File: src/rtl/vdp_super_res_vram_arbiter.sv
// Slot-based arbiter sharing one 32-bit SDRAM port between the super-high-res video fetcher,
// the CPU port and the command engine. Video has priority; CPU and CMD alternate in free slots.
module vdp_super_res_vram_arbiter #(
    parameter int unsigned MEM_LAT = 2
) (
    input  logic        clk,
    input  logic        reset,
    input  logic        slot_sync,
    input  logic        video_en,
    input  logic        video_req,
    input  logic [16:0] video_addr,
    output logic [31:0] video_data,
    output logic        video_valid,
    input  logic        cpu_req,
    input  logic        cpu_wr,
    input  logic [16:0] cpu_addr,
    input  logic [31:0] cpu_wdata,
    input  logic [3:0]  cpu_wmask,
    output logic        cpu_ack,
    output logic [31:0] cpu_rdata,
    input  logic        cmd_req,
    input  logic        cmd_wr,
    input  logic [16:0] cmd_addr,
    input  logic [31:0] cmd_wdata,
    input  logic [3:0]  cmd_wmask,
    output logic        cmd_ack,
    output logic [31:0] cmd_rdata,
    output logic [16:0] mem_addr,
    output logic        mem_rd,
    output logic        mem_wr,
    output logic [31:0] mem_wdata,
    output logic [3:0]  mem_wmask,
    input  logic [31:0] mem_rdata,
    output logic [7:0]  cpu_starve
);

    localparam int unsigned AW = 17;
    localparam int unsigned DW = 32;
    localparam int unsigned MW = 4;
    localparam int unsigned SW = 8;

    localparam logic [1:0] OWN_NONE = 2'd0;
    localparam logic [1:0] OWN_VID  = 2'd1;
    localparam logic [1:0] OWN_CPU  = 2'd2;
    localparam logic [1:0] OWN_CMD  = 2'd3;

    if (MEM_LAT < 1 || MEM_LAT > 2) begin : g_bad_mem_lat
        $error("vdp_super_res_vram_arbiter: MEM_LAT must be 1 or 2");
    end

    logic [1:0]     r_phase;
    logic           r_rr_last_cmd;
    logic [MEM_LAT:0] r_pipe_vld;
    logic [MEM_LAT:0] r_pipe_wr;
    logic [1:0]     r_pipe_own [0:MEM_LAT];

    logic           w_arb;
    logic           w_cpu_busy;
    logic           w_cmd_busy;
    logic           w_cpu_pend;
    logic           w_cmd_pend;
    logic [1:0]     w_win;
    logic [AW-1:0]  w_sel_addr;
    logic           w_sel_wr;
    logic [DW-1:0]  w_sel_wdata;
    logic [MW-1:0]  w_sel_wmask;
    logic           w_cap;
    logic [1:0]     w_cap_own;
    logic           w_cap_wr;

    // Slot phase: free-running, slot_sync realigns so the next cycle is phase 0.
    always_ff @(posedge clk or posedge reset) begin
        if (reset) begin
            r_phase <= 2'd0;
        end else if (slot_sync) begin
            r_phase <= 2'd0;
        end else begin
            r_phase <= r_phase + 2'd1;
        end
    end

    assign w_arb     = (r_phase == 2'd0);
    assign w_cap     = r_pipe_vld[MEM_LAT];
    assign w_cap_own = r_pipe_own[MEM_LAT];
    assign w_cap_wr  = r_pipe_wr[MEM_LAT];

    // A requester with an access in flight or being acked must not be granted its held request again.
    always_comb begin
        w_cpu_busy = cpu_ack;
        w_cmd_busy = cmd_ack;
        for (int unsigned i = 0; i <= MEM_LAT; i++) begin
            if (r_pipe_vld[i] && (r_pipe_own[i] == OWN_CPU)) w_cpu_busy = 1'b1;
            if (r_pipe_vld[i] && (r_pipe_own[i] == OWN_CMD)) w_cmd_busy = 1'b1;
        end
    end

    assign w_cpu_pend = cpu_req & ~w_cpu_busy;
    assign w_cmd_pend = cmd_req & ~w_cmd_busy;

    always_comb begin
        w_win = OWN_NONE;
        if (w_arb) begin
            if (video_en && video_req) begin
                w_win = OWN_VID;
            end else if (w_cpu_pend && w_cmd_pend) begin
                w_win = r_rr_last_cmd ? OWN_CPU : OWN_CMD;
            end else if (w_cpu_pend) begin
                w_win = OWN_CPU;
            end else if (w_cmd_pend) begin
                w_win = OWN_CMD;
            end
        end
    end

    always_comb begin
        w_sel_addr  = video_addr;
        w_sel_wr    = 1'b0;
        w_sel_wdata = cpu_wdata;
        w_sel_wmask = cpu_wmask;
        case (w_win)
            OWN_CPU: begin
                w_sel_addr = cpu_addr;
                w_sel_wr   = cpu_wr;
            end
            OWN_CMD: begin
                w_sel_addr  = cmd_addr;
                w_sel_wr    = cmd_wr;
                w_sel_wdata = cmd_wdata;
                w_sel_wmask = cmd_wmask;
            end
            default: ;
        endcase
    end

    // In-flight tracker: stage 0 is the strobe cycle, stage MEM_LAT is the capture cycle.
    always_ff @(posedge clk or posedge reset) begin
        if (reset) begin
            r_pipe_vld <= '0;
            r_pipe_wr  <= '0;
            for (int unsigned i = 0; i <= MEM_LAT; i++) begin
                r_pipe_own[i] <= OWN_NONE;
            end
        end else begin
            r_pipe_vld[0] <= (w_win != OWN_NONE);
            r_pipe_wr[0]  <= w_sel_wr;
            r_pipe_own[0] <= w_win;
            for (int unsigned i = 1; i <= MEM_LAT; i++) begin
                r_pipe_vld[i] <= r_pipe_vld[i-1];
                r_pipe_wr[i]  <= r_pipe_wr[i-1];
                r_pipe_own[i] <= r_pipe_own[i-1];
            end
        end
    end

    always_ff @(posedge clk or posedge reset) begin
        if (reset) begin
            r_rr_last_cmd <= 1'b1;
            cpu_starve    <= '0;
        end else if (w_arb) begin
            if (w_win == OWN_CPU) r_rr_last_cmd <= 1'b0;
            if (w_win == OWN_CMD) r_rr_last_cmd <= 1'b1;
            if (cpu_req && (w_win != OWN_CPU)) begin
                if (cpu_starve != SW'(255)) cpu_starve <= cpu_starve + SW'(1);
            end else begin
                cpu_starve <= '0;
            end
        end
    end

    // Memory command outputs; address and write payload hold their last values when idle.
    always_ff @(posedge clk or posedge reset) begin
        if (reset) begin
            mem_addr  <= '0;
            mem_rd    <= 1'b0;
            mem_wr    <= 1'b0;
            mem_wdata <= '0;
            mem_wmask <= '0;
        end else begin
            mem_rd <= 1'b0;
            mem_wr <= 1'b0;
            if (w_win != OWN_NONE) begin
                mem_addr <= w_sel_addr;
                mem_rd   <= ~w_sel_wr;
                mem_wr   <= w_sel_wr;
                if (w_win != OWN_VID) begin
                    mem_wdata <= w_sel_wdata;
                    mem_wmask <= w_sel_wmask;
                end
            end
        end
    end

    // Return path: data captured at the end of the capture cycle, presented one cycle later.
    always_ff @(posedge clk or posedge reset) begin
        if (reset) begin
            video_data  <= '0;
            video_valid <= 1'b0;
            cpu_ack     <= 1'b0;
            cpu_rdata   <= '0;
            cmd_ack     <= 1'b0;
            cmd_rdata   <= '0;
        end else begin
            video_valid <= w_cap && (w_cap_own == OWN_VID);
            cpu_ack     <= w_cap && (w_cap_own == OWN_CPU);
            cmd_ack     <= w_cap && (w_cap_own == OWN_CMD);
            if (w_cap && (w_cap_own == OWN_VID)) video_data <= mem_rdata;
            if (w_cap && (w_cap_own == OWN_CPU) && !w_cap_wr) cpu_rdata <= mem_rdata;
            if (w_cap && (w_cap_own == OWN_CMD) && !w_cap_wr) cmd_rdata <= mem_rdata;
        end
    end

endmodule

File: config.mk
export PLATFORM = asap7
export DESIGN_NAME = vdp_super_res_vram_arbiter
export DESIGN_NICKNAME = d
export VERILOG_FILES = /design/src/rtl/vdp_super_res_vram_arbiter.sv
export SDC_FILE = /design/constraint.sdc
export NUM_CORES = 1
export LEC_CHECK = 0
export BUFFER_PORTS_ARGS = -buffer_cell BUFx4_ASAP7_75t_R
export CORE_UTILIZATION = 50
export CORNER = TC
export CTS_BUF_LIST = BUFx4_ASAP7_75t_R BUFx8_ASAP7_75t_R BUFx16f_ASAP7_75t_R
export DETAILED_ROUTE_END_ITERATION = 12
export HOLD_SLACK_MARGIN = 3.0
export MAX_ROUTING_LAYER = M5
export PLACE_DENSITY = 0.79
export SLEW_MARGIN = 20
export SYNTH_ARGS = -nofsm -noshare
export SYNTH_HDL_FRONTEND = slang
export SYNTH_SLANG_ARGS = --single-unit
File: constraint.sdc
# times in ps, capacitances in fF
create_clock -name clk -period 1890 [get_ports clk]
set_clock_uncertainty 10 [all_clocks]
set_input_delay 472.5 -clock clk [delete_from_list [all_inputs] [get_ports clk]]
set_output_delay 472.5 -clock clk [all_outputs]
set_load 1 [all_outputs]
File: asap7_excerpts/config.mk
# Some lines of asap7/config.mk
# A value set with ?= is a default, which the design's own settings replace.
export DONT_USE_CELLS          = *x1p*_ASAP7* *xp*_ASAP7*
export DONT_USE_CELLS          += SDF* ICG*
export IO_PLACER_H             ?= M4
export IO_PLACER_V             ?= M5
export PLACE_DENSITY ?= 0.60
export MIN_ROUTING_LAYER       ?= M2
export MIN_CLK_ROUTING_LAYER   ?= M4
export MAX_ROUTING_LAYER       ?= M7
File: asap7_excerpts/tech.lef
# Some lines of asap7/lef/asap7_tech_1x_201209.lef
LAYER M2
  TYPE ROUTING ;
  DIRECTION HORIZONTAL ;
  WIDTH 0.018 ;
  PITCH 0.045 0.036 ;
END M2
LAYER M3
  TYPE ROUTING ;
  DIRECTION VERTICAL ;
  PITCH 0.036 ;
  WIDTH 0.018 ;
END M3
LAYER M4
  TYPE ROUTING ;
  DIRECTION HORIZONTAL ;
  PITCH 0.048 ;
  WIDTH 0.024 ;
END M4
LAYER M5
  TYPE ROUTING ;
  DIRECTION VERTICAL ;
  PITCH 0.048 ;
  WIDTH 0.024 ;
END M5
LAYER M6
  TYPE ROUTING ;
  DIRECTION HORIZONTAL ;
  PITCH 0.064 ;
  WIDTH 0.032 ;
END M6
LAYER M7
  TYPE ROUTING ;
  DIRECTION VERTICAL ;
  PITCH 0.064 ;
  WIDTH 0.032 ;
  TYPE ROUTING ;
  DIRECTION VERTICAL ;
END M7
# Some lines of asap7/lef/asap7sc7p5t_28_R_1x_220121a.lef
SITE asap7sc7p5t
  CLASS CORE ;
  SIZE 0.054 BY 0.270 ;
END asap7sc7p5t
File: asap7_excerpts/setRC.tcl
# Some lines of asap7/setRC.tcl
# kohm/um and fF/um, for estimates until the routed wires are extracted.
set_layer_rc -layer M2 -resistance 4.62311E-02 -capacitance 1.84542E-01
set_layer_rc -layer M3 -resistance 3.63251E-02 -capacitance 1.53955E-01
set_layer_rc -layer M4 -resistance 2.03083E-02 -capacitance 1.89434E-01
set_layer_rc -layer M5 -resistance 1.93005E-02 -capacitance 1.71593E-01
set_layer_rc -layer M6 -resistance 1.18619E-02 -capacitance 1.76146E-01
set_layer_rc -layer M7 -resistance 1.25311E-02 -capacitance 1.47030E-01
set_wire_rc -signal -resistance 3.23151E-02 -capacitance 1.73323E-01
set_wire_rc -clock -resistance 5.13971E-02 -capacitance 1.44549E-01
File: asap7_excerpts/cells.lib
/* Parts of the Liberty data used for synthesis and timing (excerpt, values as in the source).
   Cells: for some kinds of gate, the type with the most instances after synthesis of the first run.
   Some cells of the worst setup path after synthesis of the first run are included. Some of that
   path's arcs have their delay table, in full. Where several tables fit an arc's edges, the slowest
   sets its delay; tables that set no delay on this path are left out. Units and nominal conditions,
   the same in each file, are given once. Other cells, attributes and tables are omitted. */
/* asap7/lib/NLDM/asap7sc7p5t_AO_RVT_TT_nldm_211120.lib.gz */
library (asap7sc7p5t_AO_RVT_TT_nldm_211120) {
  delay_model : table_lookup;
  capacitive_load_unit (1,ff);
  leakage_power_unit : "1pW";
  time_unit : "1ps";
  voltage_unit : "1V";
  nom_temperature : 25;
  nom_voltage : 0.7;
  operating_conditions (PVT_0P7V_25C) {
    process : 1;
    temperature : 25;
    voltage : 0.7;
  }
  cell (AO21x1_ASAP7_75t_R) {
    area : 0.08748;
    leakage_power () {
      value : 121.333;
    }
    pin (Y) {
      direction : output;
      function : "(A1 * A2) + (B)";
      max_capacitance : 46.08;
    }
    pin (A1) {
      direction : input;
      capacitance : 0.556025;
    }
    pin (A2) {
      direction : input;
      capacitance : 0.57002;
    }
    pin (B) {
      direction : input;
      capacitance : 0.570737;
    }
  }
}
/* asap7/lib/NLDM/asap7sc7p5t_INVBUF_RVT_TT_nldm_220122.lib.gz */
library (asap7sc7p5t_INVBUF_RVT_TT_nldm_211120) {
  cell (INVx1_ASAP7_75t_R) {
    area : 0.04374;
    leakage_power () {
      value : 51.1588;
    }
    pin (Y) {
      direction : output;
      function : "!A";
      max_capacitance : 46.08;
    }
    pin (A) {
      direction : input;
      capacitance : 0.619928;
    }
  }
}
/* asap7/lib/NLDM/asap7sc7p5t_OA_RVT_TT_nldm_211120.lib.gz */
library (asap7sc7p5t_OA_RVT_TT_nldm_211120) {
  lu_table_template (delay_template_7x7_x1) {
    variable_1 : input_net_transition;
    variable_2 : total_output_net_capacitance;
  }
  cell (OA211x2_ASAP7_75t_R) {
    area : 0.11664;
    pin (Y) {
      direction : output;
      function : "(A1 * B * C) + (A2 * B * C)";
      max_capacitance : 92.16;
      timing () {
        related_pin : "B";
        timing_sense : positive_unate;
        timing_type : combinational;
        when : "(A1 * A2 * C)";
        cell_fall (delay_template_7x7_x1) {
          index_1 ("5, 10, 20, 40, 80, 160, 320");
          index_2 ("1.44, 2.88, 5.76, 11.52, 23.04, 46.08, 92.16");
          values ( \
            "35.09, 39.0991, 45.5272, 56.2338, 75.6081, 113.393, 188.486", \
            "36.8354, 40.8781, 47.2683, 57.9714, 77.4708, 115.231, 190.341", \
            "40.1358, 44.159, 50.5925, 61.3056, 80.8182, 118.601, 193.693", \
            "47.7278, 51.6978, 58.1822, 68.9126, 88.4301, 126.244, 201.343", \
            "61.6576, 65.7377, 72.195, 82.9658, 102.491, 140.269, 215.308", \
            "82.877, 87.5061, 94.5731, 105.796, 125.486, 163.275, 238.28", \
            "113.474, 118.779, 126.622, 138.773, 158.961, 196.839, 271.905" \
          );
        }
      }
    }
    pin (A1) {
      direction : input;
      capacitance : 0.488092;
    }
    pin (A2) {
      direction : input;
      capacitance : 0.516908;
    }
    pin (B) {
      direction : input;
      capacitance : 0.393812;
    }
    pin (C) {
      direction : input;
      capacitance : 0.404454;
    }
  }
  cell (OA21x2_ASAP7_75t_R) {
    area : 0.10206;
    leakage_power () {
      value : 177.822;
    }
    pin (Y) {
      direction : output;
      function : "(A1 * B) + (A2 * B)";
      max_capacitance : 92.16;
    }
    pin (A1) {
      direction : input;
      capacitance : 0.554684;
    }
    pin (A2) {
      direction : input;
      capacitance : 0.584891;
    }
    pin (B) {
      direction : input;
      capacitance : 0.572654;
    }
  }
}
/* asap7/lib/NLDM/asap7sc7p5t_SEQ_RVT_TT_nldm_220123.lib */
library (asap7sc7p5t_SEQ_RVT_TT_nldm_220123) {
  cell (DFFASRHQNx1_ASAP7_75t_R) {
    area : 0.37908;
    leakage_power () {
      value : 288.555;
    }
    pin (QN) {
      direction : output;
      function : "IQN";
      max_capacitance : 46.08;
    }
    pin (CLK) {
      direction : input;
      capacitance : 0.462899;
    }
    pin (D) {
      direction : input;
      capacitance : 0.561679;
    }
    pin (RESETN) {
      direction : input;
      capacitance : 0.73979;
    }
    pin (SETN) {
      direction : input;
      capacitance : 1.07945;
    }
    ff (IQN,IQNN) {
      clear : "!SETN";
      clocked_on : "CLK";
      next_state : "!D";
      preset : "!RESETN";
    }
  }
}
/* asap7/lib/NLDM/asap7sc7p5t_SIMPLE_RVT_TT_nldm_211120.lib.gz */
library (asap7sc7p5t_SIMPLE_RVT_TT_nldm_211120) {
  lu_table_template (delay_template_7x7_x1) {
    variable_1 : input_net_transition;
    variable_2 : total_output_net_capacitance;
  }
  cell (AND5x2_ASAP7_75t_R) {
    area : 0.2916;
    pin (Y) {
      direction : output;
      function : "(A * B * C * D * E)";
      max_capacitance : 368.64;
      timing () {
        related_pin : "B";
        timing_sense : positive_unate;
        timing_type : combinational;
        cell_rise (delay_template_7x7_x1) {
          index_1 ("5, 10, 20, 40, 80, 160, 320");
          index_2 ("5.76, 11.52, 23.04, 46.08, 92.16, 184.32, 368.64");
          values ( \
            "44.8487, 57.9728, 81.7284, 127.631, 218.851, 401.14, 765.526", \
            "46.1304, 59.2539, 83.0092, 128.897, 220.129, 402.424, 766.809", \
            "48.5044, 61.6299, 85.394, 131.3, 222.523, 404.814, 769.2", \
            "53.0613, 66.2422, 90.0157, 135.926, 227.146, 409.444, 773.83", \
            "60.2541, 73.6135, 97.5918, 143.559, 234.815, 417.106, 781.489", \
            "69.7477, 83.212, 107.439, 153.951, 245.166, 427.416, 791.798", \
            "81.9008, 95.5901, 119.636, 165.988, 257.874, 440.492, 804.904" \
          );
        }
      }
    }
    pin (A) {
      direction : input;
      capacitance : 0.997415;
    }
    pin (B) {
      direction : input;
      capacitance : 0.948971;
    }
    pin (C) {
      direction : input;
      capacitance : 0.977818;
    }
    pin (D) {
      direction : input;
      capacitance : 0.947618;
    }
    pin (E) {
      direction : input;
      capacitance : 0.934934;
    }
  }
}
# --- Word-level counts from Yosys, hierarchy flattened ---
# Cells that the tools add are included.
op_classes:
  addsub: 2
  n_eq_ne: 13
  mux: 23
  n_bitwise: 5
  n_reduce_logical: 19
op_table:
  columns: ["operator", "n"]
  rows:
  - ["$pmux W17 S2", 1]
  - ["$mux W32", 1]
  - ["$eq A2 B2 Y1 const B", 8]
  - ["$mux W8", 2]
  - ["$logic_and A1 B1 Y1", 12]
  - ["$mux W2", 6]
  - ["$mux W1", 11]
  - ["$add A8 B1 Y8 const B", 1]
  - ["$ne A8 B8 Y1 const B", 1]
  - ["$reduce_and A2 Y1", 3]
  - ["$mux W4", 1]
  - ["$ne A2 B1 Y1 const B", 2]
  - ["$reduce_bool A2 Y1", 2]
  - ["$not A1 Y1", 3]
  - ["$add A2 B1 Y2 const B", 1]
  - ["$and A1 B1 Y1", 2]
  - ["$eq A2 B1 Y1 const B", 1]
  - ["$logic_not A2 Y1", 1]
  - ["$ne A2 B2 Y1 const B", 1]
  - ["$pmux W1 S2", 1]
  - ["$logic_not A1 Y1", 1]
word_totals:
  reg_bits: 177
  input_bits: 164

# --- Depth between registers and ports, before layout ---
# Gate-level depths: netlist of the first run.
depth:
  ltp_word: 16
  ltp_mapped: 8
  ltp_nobuf: 7

# --- Worst setup path after synthesis of the first run ---
# OpenSTA, ideal clock, no wires.
synth_path:
  kind: "in2reg"
  start: "input cmd_req"
  end: "register mem_addr[0]"
  setup_time_ps: 28.4
  t_arrival_ps: 651.4
  t_required_ps: 1851.6
  path_slack_ps: 1200.3
  stages: 7
  path_cell_list: "AND5x2 OA31x2 BUFx6f BUFx6f NAND2x1 OA211x2 OAI22x1"
synth_via:
  elab_chain_cells: 8
synth_lines:
  columns: ["item", "line_no", "source"]
  rows:
  - ["start, declared", "21", "input logic cmd_req,"]
  - ["$and A1 B1 Y1 (*)", "98", "assign w_cmd_pend = cmd_req & ~w_cmd_busy;"]
  - ["$mux W2", "109", "end else if (w_cmd_pend) begin"]
  - ["$mux W2", "107", "end else if (w_cpu_pend) begin"]
  - ["$mux W2 (*)", "105", "end else if (w_cpu_pend && w_cmd_pend) begin"]
  - ["$mux W2 (*)", "103", "if (video_en && video_req) begin"]
  - ["$mux W2 (*)", "102", "if (w_arb) begin"]
  - ["$eq A2 B2 Y1", "120", "case (w_win)"]
  - ["$pmux W17 S2", "120", null]
  - ["end signal, assigned", "182", "mem_addr <= w_sel_addr;"]
  - ["end, declared", "28", "output logic [16:0] mem_addr,"]
# Every way passes the cells marked *; elsewhere a longest branch is shown, timed or not.
# A chain may end at the register's enable or synchronous reset.

# --- Worst setup path in the final report of the first run ---
layout_path:
  start: "input cpu_req"
  end: "register mem_wdata[1]"
layout_via:
  elab_chain_cells: 7
layout_lines:
  columns: ["item", "line_no", "source"]
  rows:
  - ["start, declared", "14", "input logic cpu_req,"]
  - ["$and A1 B1 Y1 (*)", "97", "assign w_cpu_pend = cpu_req & ~w_cpu_busy;"]
  - ["$mux W2 / $logic_and A1 B1 Y1 (equally long branches)", "107, 105", null]
  - ["$mux W2 (*)", "105", null]
  - ["$mux W2 (*)", "103", null]
  - ["$mux W2 (*)", "102", null]
  - ["$eq A2 B2 Y1, or another cell as far along", "120", null]
  - ["$mux W32 / $reduce_and A2 Y1 (equally long branches)", null, null]
  - ["end signal, assigned", "186", "mem_wdata <= w_sel_wdata;"]
  - ["end, declared", "31", "output logic [31:0] mem_wdata,"]
# Marked as above.

# --- The excerpt's cells in the synthesized netlist of the first run ---
synth_cells_by_type:
  columns: ["lib_cell", "n", "area_um2"]
  rows:
  - ["INVx1", 230, 10.060]
  - ["DFFASRHQNx1", 176, 66.718]
  - ["OA21x2", 102, 10.410]
  - ["AO21x1", 73, 6.386]
  - ["OA211x2", 55, 6.415]
  - ["AND5x2", 1, 0.292]
  - ["other types (27)", 264, 26.288]
  - ["all cells", 901, 126.569]

# --- Cell delays on the worst setup path before layout of the first run ---
# OpenSTA, ideal clock, no wires.
synth_path_start:
  kind: "in2reg"
  input_arrival_ps: 472.5
synth_arcs:
  columns: ["lib_cell", "pins", "edge_in_out", "input_transition_ps", "fanout", "load_cap_fF", "arc_delay_ps"]
  rows:
  - ["AND5x2", "B to Y", "rise to rise", 0.0, 3, 2.20, 35.5]
  - ["OA31x2", "B1 to Y", "rise to rise", 20.1, 3, 3.27, 36.6]
  - ["BUFx6f", "A to Y", "rise to rise", 21.4, 10, 8.67, 24.6]
  - ["BUFx6f", "A to Y", "rise to rise", 17.2, 10, 9.89, 24.2]
  - ["NAND2x1", "B to Y", "rise to fall", 18.8, 1, 0.39, 8.7]
  - ["OA211x2", "B to Y", "fall to fall", 9.5, 1, 0.98, 35.4]
  - ["OAI22x1", "B1 to Y", "fall to rise", 14.0, 1, 0.56, 13.9]
synth_path_end:
  t_arrival_ps: 651.4
  t_required_ps: 1851.6
  path_slack_ps: 1200.3

==> results of run 1 <==
==> cell type report <==
cell class | count | area (um^2)
clock buffers | 19 | 5.58
repair buffers | 341 | 36.1
fillers | 1291 | 70.5
well taps | 116 | 3.38
inverters | 231 | 10.2
flip-flops and latches | 176 | 66.7
tie cells | 176 | 7.70
multi-input cells | 440 | 45.2
clock inverters | 13 | 3.25
==> cells by family (layout without fill, tap and decap cells) <==
group | count (synthesis) | in the layout | share of synthesized area (%)
xor gates and xnor gates | 1 | 1 | 0.127
and+or+nand+nor | 130 | 130 | 9.30
AOI/OAI and AO/OA | 309 | 309 | 26.3
other | 1 | 176 | 0.0346
buffers and inverters | 284 | 604 | 11.6
DFF | 176 | 176 | 52.7
==> per-layer routing <==
metal,wire (um),vias up,track usage (%),share of wire [%]
M1,-,3638,-,-
M2,1000,5126,24.6,33
M3,1370,775,20.9,45
M4,528,154,7.46,17
M5,140,0,3.55,4.6
M6,0,0,-,0
M7,0,-,-,0
==> stage by stage <==
step / setup WS, ps / hold WS (ps)
3_3_place_gp: 961 / 37.0
3_5_place_dp: 961 / 37.9
2_1_floorplan: 739 / 36.6
6_report: 1037 / 33.8
4_1_cts: 1057 / 33.6
5_1_grt: 1022 / 36.5
==> power breakdown <==
group / leakage [nW] / switching [W] / total, W / internal (W)
Sequential: 31.9 / 0.0000217 / 0.000196 / 0.000174
Combinational: 93.1 / 0.0000939 / 0.000234 / 0.000140
Clock: 10.9 / 0.0000535 / 0.000122 / 0.0000689
==> cell usage in the layout, fill, tap and decap left out, types with 17 or more instances in the layout <==
master | synthesis | routed
AOI21x1 | 38 | 38
DFFASRHQNx1 | 176 | 176
OAI22x1 | 17 | 17
BUFx16f | 0 | 18
TIEHIx1 | 1 | 176
AO21x1 | 73 | 73
OA21x2 | 102 | 102
OAI21x1 | 17 | 17
INVx1 | 230 | 229
NAND2x1 | 62 | 62
BUFx4 | 0 | 326
OA211x2 | 55 | 55
OR2x2 | 32 | 32
==> registers in the layout (all words and copies together), names as in the netlist <==
name / count
video_data: 32
r_pipe_wr: 3
r_pipe_vld: 3
r_pipe_own: 4
cmd_rdata: 32
video_valid: 1
cpu_ack: 1
cmd_ack: 1
mem_wmask: 4
cpu_rdata: 32
w_cap_own: 2
mem_addr: 17
mem_rd: 1
r_rr_last_cmd: 1
cpu_starve: 8
mem_wdata: 32
r_phase: 2
==> worst reg2reg max path: stages (launching register included) <==
cell and delay [ps]:
DFFASRHQNx1 74, OR3x1 40, AND5x2 34, AO21x2 31, NAND2x2 95, INVx3 122, OA211x2 119, AOI21x1 16
==> synth_stat cells, drive strengths merged, types with 3 or more instances <==
cell type,n
AND2,9
AND4,3
AO21,74
AOI21,38
BUF,53
DFFASRHQN,176
INV,231
NAND2,63
NOR2,7
OA21,102
OA211,55
OAI21,17
OAI22,17
OR2,32
OR3,9
==> path summary, 6_finish.rpt <==
path,from,to,cells past startpoint
hold reg to reg,r_pipe_wr[0]$_DFF_PP0_,r_pipe_wr[1]$_DFF_PP0_,1
max in group asynchronous,reset,mem_addr[9]$_DFFE_PP0P_,5
setup / recovery,cpu_req,mem_wdata[1]$_DFFE_PP0P_,8
min in group asynchronous,reset,video_data[25]$_DFFE_PP0P_,2
hold / removal,r_pipe_wr[0]$_DFF_PP0_,r_pipe_wr[1]$_DFF_PP0_,1
setup reg to reg,w_cap_own[0]$_DFF_PP0_,mem_wdata[1]$_DFFE_PP0P_,7
==> flow_summary_export.csv, run 1 <==
group,metric,value,unit
status,status,"completed",
routing,wl_per_cell,2.01,um
clock_tree,clockRootBuffer,"BUFx4",
logic_synthesis,yosysTopAreaCellShare,52.7,%
setup_path,critPathLaunchType,"primary input",
setup_path,path_cells,"BUFx4 > NAND2x1 > AOI21x1 > AO21x2 > NAND2x2 > INVx3 > OA211x2 > AOI21x1",
placement,dp_cells,1470,
floorplan,fp.dieW,17.9,um
logic_synthesis,synth-main-ff-cell,"DFFASRHQNx1",
routing,vias_per_cell,6.41,
setup_path,critPathMaxFanout,72,
clock_tree,cts_tree,"done",
setup_path,crit_buf_inv,2,
logic_synthesis,ys_async_sr_fraction,100,%
setup_path,crit_family,"compound AO/OA/AOI/OAI gates",
cells_and_area,final_cells,1512,
logic_synthesis,yosys_warnings,1,
routing,ant_nets,0,
cells_and_area,final_nets,1547,
grt,grt_pass1_vias,9045,
clock_tree,ctsHtreeMaxLevel,4,
setup_path,worstPathArrival,912,ps
floorplan,core_area,249,um^2
hold_path,hp-class,"register to register",
logic_synthesis,syn_area_per_cell,0.140,um^2
setup_path,cp.required,1949,ps
cells_and_area,antenna_cells,0,
placement,globalplace.congestion,0.613,
clock_tree,ctsResizeCount,0,
pwr,ir_worst_vdd,1430,uV
setup_path,crit_top_cell,"AOI21x1",
timing,hold_violations,0,
placement,dpl_cell_area,167,um^2
clock_tree,clk_latency,106,ps
routing,vias,9693,
logic_synthesis,synth_top_cell_by_area,"DFFASRHQNx1",
setup_path,critPathKind,"primary input to register",
pwr,leakagePower,136,nW
logic_synthesis,synth.ff_latch_count,176,
logic_synthesis,synth_area,127,um^2
setup_path,endpoint_kind,"register",
setup_path,r2r_setup_slack,1322,ps
grt,overflow,0,
placement,portBuffers,325,
logic_synthesis,synth.area.top_cells,"DFFASRHQNx1 53%, OA21x2 8.2%, INVx1 7.9%, OA211x2 5.1%, AO21x1 5.0%",
pwr,power.density,3100,nW/um^2
grt,track_usage,14.8,%
clock_tree,clk_pin_slew,16,ps
floorplan,rows,58,
timing,rsz0062_at_grt,"false",
clock_tree,postCtsSetupRepairBufs,0,
placement,hpwlAfterDp,2230,um
cells_and_area,areaGrowthSynthToFinish,40.7,%
cells_and_area,final_layout_size_suffix_gt1_share,41.5,%
setup_path,cp_slowest_stage_delay,113,ps
timing,layout_min_cycle_time,853,ps
clock_tree,cts_sinks,176,
routing,drt_first_pass_iters,4,
grt,grt_pass1_wl,4660,um
logic_synthesis,ys_seq_area_share,52.7,%
floorplan,die_area,321,um^2
timing,worstMarginPinSlew,225,ps
clock_tree,ctsHoldBuffers,0,
routing,drt-initial-drc-count,233,
timing,fin_crit_sh,45.1,%
cells_and_area,finalInstanceArea,178,um^2
pwr,power,0.000552,W
logic_synthesis,synth_cell_types,33,
routing,wl,3050,um
grt,grt_max_degree,125,
clock_tree,cts_buffers,17,
cells_and_area,utilization,71.6,%
timing,setup_tns,0,ps
setup_path,slowest_stage,"INVx3",
floorplan,start_util,50.9,%
timing,setup_viol,0,
floorplan,io_pins,326,
floorplan,die_y,17.9,um
logic_synthesis,syn_inst,901,
clock_tree,clockBufferDepth,2,
timing,slew-limit-headroom,29.6,%
timing,fmaxAchievable,1170,MHz
routing,drc,0,
timing,drv_slew,0,
run,cap_violations,0,
Note: power is estimated with default switching activity, not from simulation.
==> inputs of run 2 (changes only) <==
--- a/config.mk
+++ b/config.mk
@@ -5,14 +5,15 @@
 export SDC_FILE = /design/constraint.sdc
 export NUM_CORES = 1
 export LEC_CHECK = 0
+export ABC_AREA = 1
 export BUFFER_PORTS_ARGS = -buffer_cell BUFx4_ASAP7_75t_R
-export CORE_UTILIZATION = 50
+export CORE_UTILIZATION = 47
 export CORNER = TC
 export CTS_BUF_LIST = BUFx4_ASAP7_75t_R BUFx8_ASAP7_75t_R BUFx16f_ASAP7_75t_R
 export DETAILED_ROUTE_END_ITERATION = 12
 export HOLD_SLACK_MARGIN = 3.0
 export MAX_ROUTING_LAYER = M5
-export PLACE_DENSITY = 0.79
+export PLACE_DENSITY = 0.78
 export SLEW_MARGIN = 20
 export SYNTH_ARGS = -nofsm -noshare
 export SYNTH_HDL_FRONTEND = slang
==> constraint.sdc (replaced) <==
# times in ps, capacitances in fF
create_clock -name clk -period 750 [get_ports clk]
set_clock_uncertainty 10 [all_clocks]
set_input_delay 187.5 -clock clk [delete_from_list [all_inputs] [get_ports clk]]
set_output_delay 187.5 -clock clk [all_outputs]
set_load 1 [all_outputs]
==> flow_summary_export.csv, run 2 <==
group,metric,value,unit
logic_synthesis,synth_cell_types,29,
logic_synthesis,syn_area_per_cell,0.138,um^2
logic_synthesis,ys_seq_area_share,52.2,%
clock_tree,clk_latency,109,ps
grt,grt_max_degree,96,
run,cap_violations,0,
clock_tree,clockRootBuffer,"BUFx4",
clock_tree,postCtsSetupRepairBufs,0,
setup_path,cp-startpoint,"cpu_req",
cells_and_area,final_layout_size_suffix_gt1_share,28.0,%
placement,globalplace.congestion,0.600,
logic_synthesis,synth_area,128,um^2
timing,whs,31.3,ps
floorplan,fp.dieW,18.5,um
logic_synthesis,synth.ff_latch_count,176,
grt,grt_pass1_wl,4740,um
timing,layout_min_cycle_time,441,ps
timing,worstMarginPinSlew,245,ps
clock_tree,cts_tree,"done",
grt,overflow,0,
clock_tree,ctsHoldBuffers,0,
pwr,leakagePower,128,nW
clock_tree,ctsHtreeMaxLevel,4,
routing,wl,2990,um
setup_path,endpoint,"mem_rd$_DFF_PP0_",
floorplan,io_pins,326,
logic_synthesis,yosysMostFrequentCell,"INVx1",
cells_and_area,final_nets,1574,
floorplan,die_area,342,um^2
cells_and_area,antenna_cells,0,
floorplan,core_area,266,um^2
grt,grt_pass1_vias,9110,
timing,setup_slack,309,ps
floorplan,die_y,18.5,um
placement,portBuffers,325,
cells_and_area,final_cell_mix,"328 x BUFx4, 210 x INVx1, 176 x DFFASRHQNx1, 176 x TIEHIx1, 100 x AO21x1",
setup_path,critPathLaunchType,"primary input",
grt,track_usage,14.0,%
timing,drv_slew,0,
setup_path,r2r-end,"mem_rd$_DFF_PP0_",
setup_path,critPathMaxFanout,18,
status,status,"completed",
timing,fin_crit_sh,58.8,%
setup_path,r2r_cells,7,
clock_tree,clk_pin_slew,15,ps
routing,drc,0,
pwr,ir_worst_vdd,4520,uV
placement,hpwlAfterDp,2270,um
timing,fmaxAchievable,2270,MHz
setup_path,cp.required,813,ps
cells_and_area,final_common_cell,"BUFx4",
timing,setup_tns,0,ps
logic_synthesis,yosys_warnings,1,
timing,hold_violations,0,
floorplan,rows,60,
setup_path,r2r_setup_slack,325,ps
placement,place_ws,208,ps
logic_synthesis,yosysTopAreaCellShare,52.2,%
routing,wl_per_cell,1.94,um
routing,vias,9604,
logic_synthesis,ys_async_sr_fraction,100,%
clock_tree,clockBufferDepth,2,
clock_tree,ctsResizeCount,0,
clock_tree,cts_buffers,17,
pwr,power.density,7200,nW/um^2
timing,rsz0062_at_grt,"false",
setup_path,reg2reg_from,"r_pipe_vld[2]$_DFF_PP0_",
clock_tree,cts_sinks,176,
setup_path,critPathKind,"primary input to register",
setup_path,endpoint_kind,"register",
logic_synthesis,syn_inst,926,
logic_synthesis,synth.area.top_cells,"DFFASRHQNx1 52%, INVx1 7.2%, AO21x1 6.8%, NOR2x1 6.6%, AND3x1 6.0%",
floorplan,start_util,48.1,%
routing,drt-initial-drc-count,266,
logic_synthesis,synthTopCellsByCount,"211 x INVx1, 176 x DFFASRHQNx1, 100 x AO21x1, 97 x NOR2x1, 88 x AND3x1",
hold_path,hp-class,"register to register",
routing,ant_nets,0,
routing,drt_first_pass_iters,4,
logic_synthesis,synth_top_cell_by_area,"DFFASRHQNx1",
timing,slew-limit-headroom,23.5,%
timing,setup_viol,0,
logic_synthesis,synth-main-ff-cell,"DFFASRHQNx1",
cells_and_area,areaGrowthSynthToFinish,38.3,%
setup_path,worstPathArrival,504,ps
routing,vias_per_cell,6.22,
==> run 2: layout make-up <==
cell class                      instances  area, um^2
Fill cell                            1430        89.1
Sequential cell                       176        66.7
Multi-Input combinational cell        484        47.2
Timing Repair Buffer                  338        34.8
Inverter                              217        9.67
Tie cell                              176        7.70
Clock buffer                           19        5.44
Tap cell                              120        3.50
Clock inverter                         13        1.85
==> run 2: worst max-delay path, cell delays in order <==
cell and delay, ps:
BUFx4 23, NAND2x1 11, AOI21x1 17, NAND2x1 19
OAI21x1 74, NOR2x1 100, AO22x2 56, NOR2x1 11
==> run 2: report_power, final <==
part | switching [W] | internal (W)
registers | 0.0000618 | 0.000400
logic | 0.000224 | 0.000297
clock network | 0.000125 | 0.000165
total | 0.000410 | 0.000862
==> run 2: per-stage QoR <==
stage                     std cells  power (W)  util, %  instance area (um^2)
after floorplan                1101   0.000751        -                   135
after global placement         1505   0.000983     63.4                   169
after detailed placement       1511   0.000991     63.7                   170
after CTS                      1543    0.00128     66.5                   177
after global routing           1543    0.00132     66.5                   177
final                          1543    0.00127     66.5                   177
==> run 2: metal layers <==
layer / vias to the layer above / track usage [%] / part of all wire [%] / wire [um]
M1: 3640 / - / - / -
M2: 5085 / 24.8 / 36 / 1070
M3: 700 / 19.9 / 45 / 1360
M4: 179 / 4.84 / 13 / 391
M5: 0 / 3.73 / 5.7 / 171
M6: 0 / - / 0 / 0
M7: - / - / 0 / 0
==> run 2: worst min path at each step <==
stage	startpoint	end	slack, ps	cells after the start
2_1_floorplan	r_pipe_wr[1]$_DFF_PP0_	r_pipe_wr[2]$_DFF_PP0_	37	1
3_3_place_gp	r_pipe_wr[1]$_DFF_PP0_	r_pipe_wr[2]$_DFF_PP0_	37	1
3_5_place_dp	r_pipe_wr[1]$_DFF_PP0_	r_pipe_wr[2]$_DFF_PP0_	38	1
4_1_cts	r_pipe_wr[1]$_DFF_PP0_	r_pipe_wr[2]$_DFF_PP0_	32	1
5_1_grt	r_pipe_wr[1]$_DFF_PP0_	r_pipe_wr[2]$_DFF_PP0_	33	1
6_report	r_pipe_wr[1]$_DFF_PP0_	r_pipe_wr[2]$_DFF_PP0_	31	1
==> run 2: cell families (layout without fill, tap and decap cells) <==
group,count (synthesis),count (layout),synth area share [%]
buffers and inverters,265,587,10.9
other,1,176,0.0342
XOR/XNOR,5,5,0.627
AO/OA/AOI/OAI,190,190,15.6
AND/OR/NAND/NOR,289,289,20.7
flip-flops,176,176,52.2
==> inputs of run 3 (changes only) <==
--- a/config.mk
+++ b/config.mk
@@ -5,7 +5,7 @@
 export SDC_FILE = /design/constraint.sdc
 export NUM_CORES = 1
 export LEC_CHECK = 0
-export ABC_AREA = 1
+export ABC_AREA = 0
 export BUFFER_PORTS_ARGS = -buffer_cell BUFx4_ASAP7_75t_R
 export CORE_UTILIZATION = 47
 export CORNER = TC
==> constraint.sdc (replaced) <==
# times in ps, capacitances in fF
create_clock -name clk -period 375 [get_ports clk]
set_clock_uncertainty 10 [all_clocks]
set_input_delay 93.75 -clock clk [delete_from_list [all_inputs] [get_ports clk]]
set_output_delay 93.75 -clock clk [all_outputs]
set_load 1 [all_outputs]
==> flow_summary_export.csv, run 3 (synthesis gave the netlist of run 1 again) <==
group,metric,value,unit
placement,place_ws,26.0,ps
placement,globalplace.congestion,0.637,
clock_tree,clockRootBuffer,"BUFx4",
setup_path,endpoint_kind,"primary output",
clock_tree,cts_tree,"done",
cells_and_area,finalInstanceArea,177,um^2
routing,ant_nets,0,
clock_tree,cts_sinks,176,
setup_path,cp.required,271,ps
timing,setup_slack,22.5,ps
pwr,ir_worst_vdd,8730,uV
routing,wl_per_cell,2.01,um
routing,drt-initial-drc-count,162,
timing,layout_min_cycle_time,353,ps
placement,portBuffers,325,
routing,vias_per_cell,6.38,
clock_tree,ctsHtreeMaxLevel,4,
timing,fin_crit_sh,94.0,%
timing,rsz0062_at_grt,"false",
floorplan,core_area,265,um^2
run,cap_violations,0,
grt,overflow,0,
cells_and_area,final_nets,1568,
setup_path,critPathKind,"register to primary output",
hold_path,hp-class,"primary input to register",
clock_tree,clk_latency,105,ps
timing,setup_viol,0,
setup_path,r2r_setup_slack,35,ps
clock_tree,clockBufferDepth,2,
routing,wl_m3,1450,um
grt,grt_pass1_vias,9279,
cells_and_area,antenna_cells,0,
grt,grt_pass1_wl,4840,um
timing,fmaxAchievable,2840,MHz
timing,slew-limit-headroom,41.9,%
status,status,"completed",
floorplan,die_y,18.4,um
floorplan,fp.dieW,18.4,um
routing,vias,9801,
timing,hold_violations,0,
placement,hpwlAfterDp,2350,um
cells_and_area,areaGrowthSynthToFinish,40.2,%
routing,drc,0,
routing,wl_m4,493,um
clock_tree,clk_pin_slew,16,ps
setup_path,worstPathArrival,249,ps
floorplan,rows,60,
setup_path,critPathLaunchType,"register",
clock_tree,ctsResizeCount,0,
cells_and_area,final_cell_mix,"327 x BUFx4, 229 x INVx1, 176 x DFFASRHQNx1, 176 x TIEHIx1, 102 x OA21x2",
setup_path,critPathMaxFanout,6,
grt,grt_max_degree,65,
floorplan,io_pins,326,
cells_and_area,nFillCells,1427,
routing,wl,3090,um
floorplan,start_util,47.8,%
cells_and_area,final_layout_size_suffix_gt1_share,42.4,%
pwr,power,0.00274,W
timing,drv_slew,0,
pwr,leakagePower,135,nW
clock_tree,cts_buffers,17,
placement,dpl_cell_area,169,um^2
cells_and_area,utilization,66.9,%
timing,worstMarginPinSlew,186,ps
routing,drt_first_pass_iters,4,
routing,m2Wirelength,1030,um
timing,setup_tns,0,ps
grt,track_usage,14.4,%
cells_and_area,final_common_cell,"BUFx4",
pwr,power.density,15400,nW/um^2
floorplan,die_area,339,um^2
## run 3: cell count changes in the layout (fill, tap and decap cells not counted), moves of 19 or more
cell | previous run | this run
AOI21x1 | 7 | 38
OA211x2 | 0 | 55
NOR2x1 | 97 | 7
AO21x1 | 100 | 73
INVx1 | 210 | 229
OR2x2 | 0 | 32
OA21x2 | 3 | 102
OAI21x1 | 60 | 17
AND3x1 | 88 | 2
## run 3: critical path, stage by stage, from the launching register on
cell         delay [ps]
DFFASRHQNx1          78
INVx1                31
BUFx4                33
## run 3: final cells by class
class	count	area [um^2]	share of cell area, %
clock buffer	18	5.34	3.01
sequential	176	66.7	37.6
clock inverter	13	1.92	1.08
tap	120	3.50	1.97
inverter	231	10.2	5.74
tie	176	7.70	4.34
multi-input combinational	440	45.2	25.4
timing repair buffer	362	36.9	20.8
## run 3: worst paths after layout
path	from	end	cells past startpoint
max	cpu_starve[0]$_DFFE_PP0P_	cpu_starve[0]	2
min	video_addr[10]	mem_addr[10]$_DFFE_PP0P_	3
max reg2reg	r_pipe_vld[2]$_DFF_PP0_	mem_rd$_DFF_PP0_	7
min reg2reg	r_pipe_wr[1]$_DFF_PP0_	r_pipe_wr[2]$_DFF_PP0_	1
max in group asynchronous	reset	mem_wmask[0]$_DFFE_PP0P_	4
min in group asynchronous	reset	cpu_starve[5]$_DFFE_PP0P_	3
## run 3: stage by stage
step           cells  hold WS [ps]
6_report        1536          6.63
3_3_place_gp    1492          37.1
5_1_grt         1536          3.52
3_5_place_dp    1492          38.7
2_1_floorplan   1076          36.6
4_1_cts         1523          3.29
## run 3: metal layers
layer	global-route usage (%)	vias up	share of wire (%)
M4	7.11	144	16
M7	-	-	0
M3	21.3	740	47
M6	-	0	0
M2	23.7	5238	33
M1	-	3679	-
M5	2.84	0	3.7
## run 3: repair_timing
item,CTS,global route
hold endpoints to repair,0,15
hold buffers,0,13
setup buffers,0,0
## run 3: report_power, final
group,internal [W],switching [W]
logic,0.000703,0.000473
registers,0.000878,0.000108
clock network,0.000326,0.000250
total,0.00191,0.000831
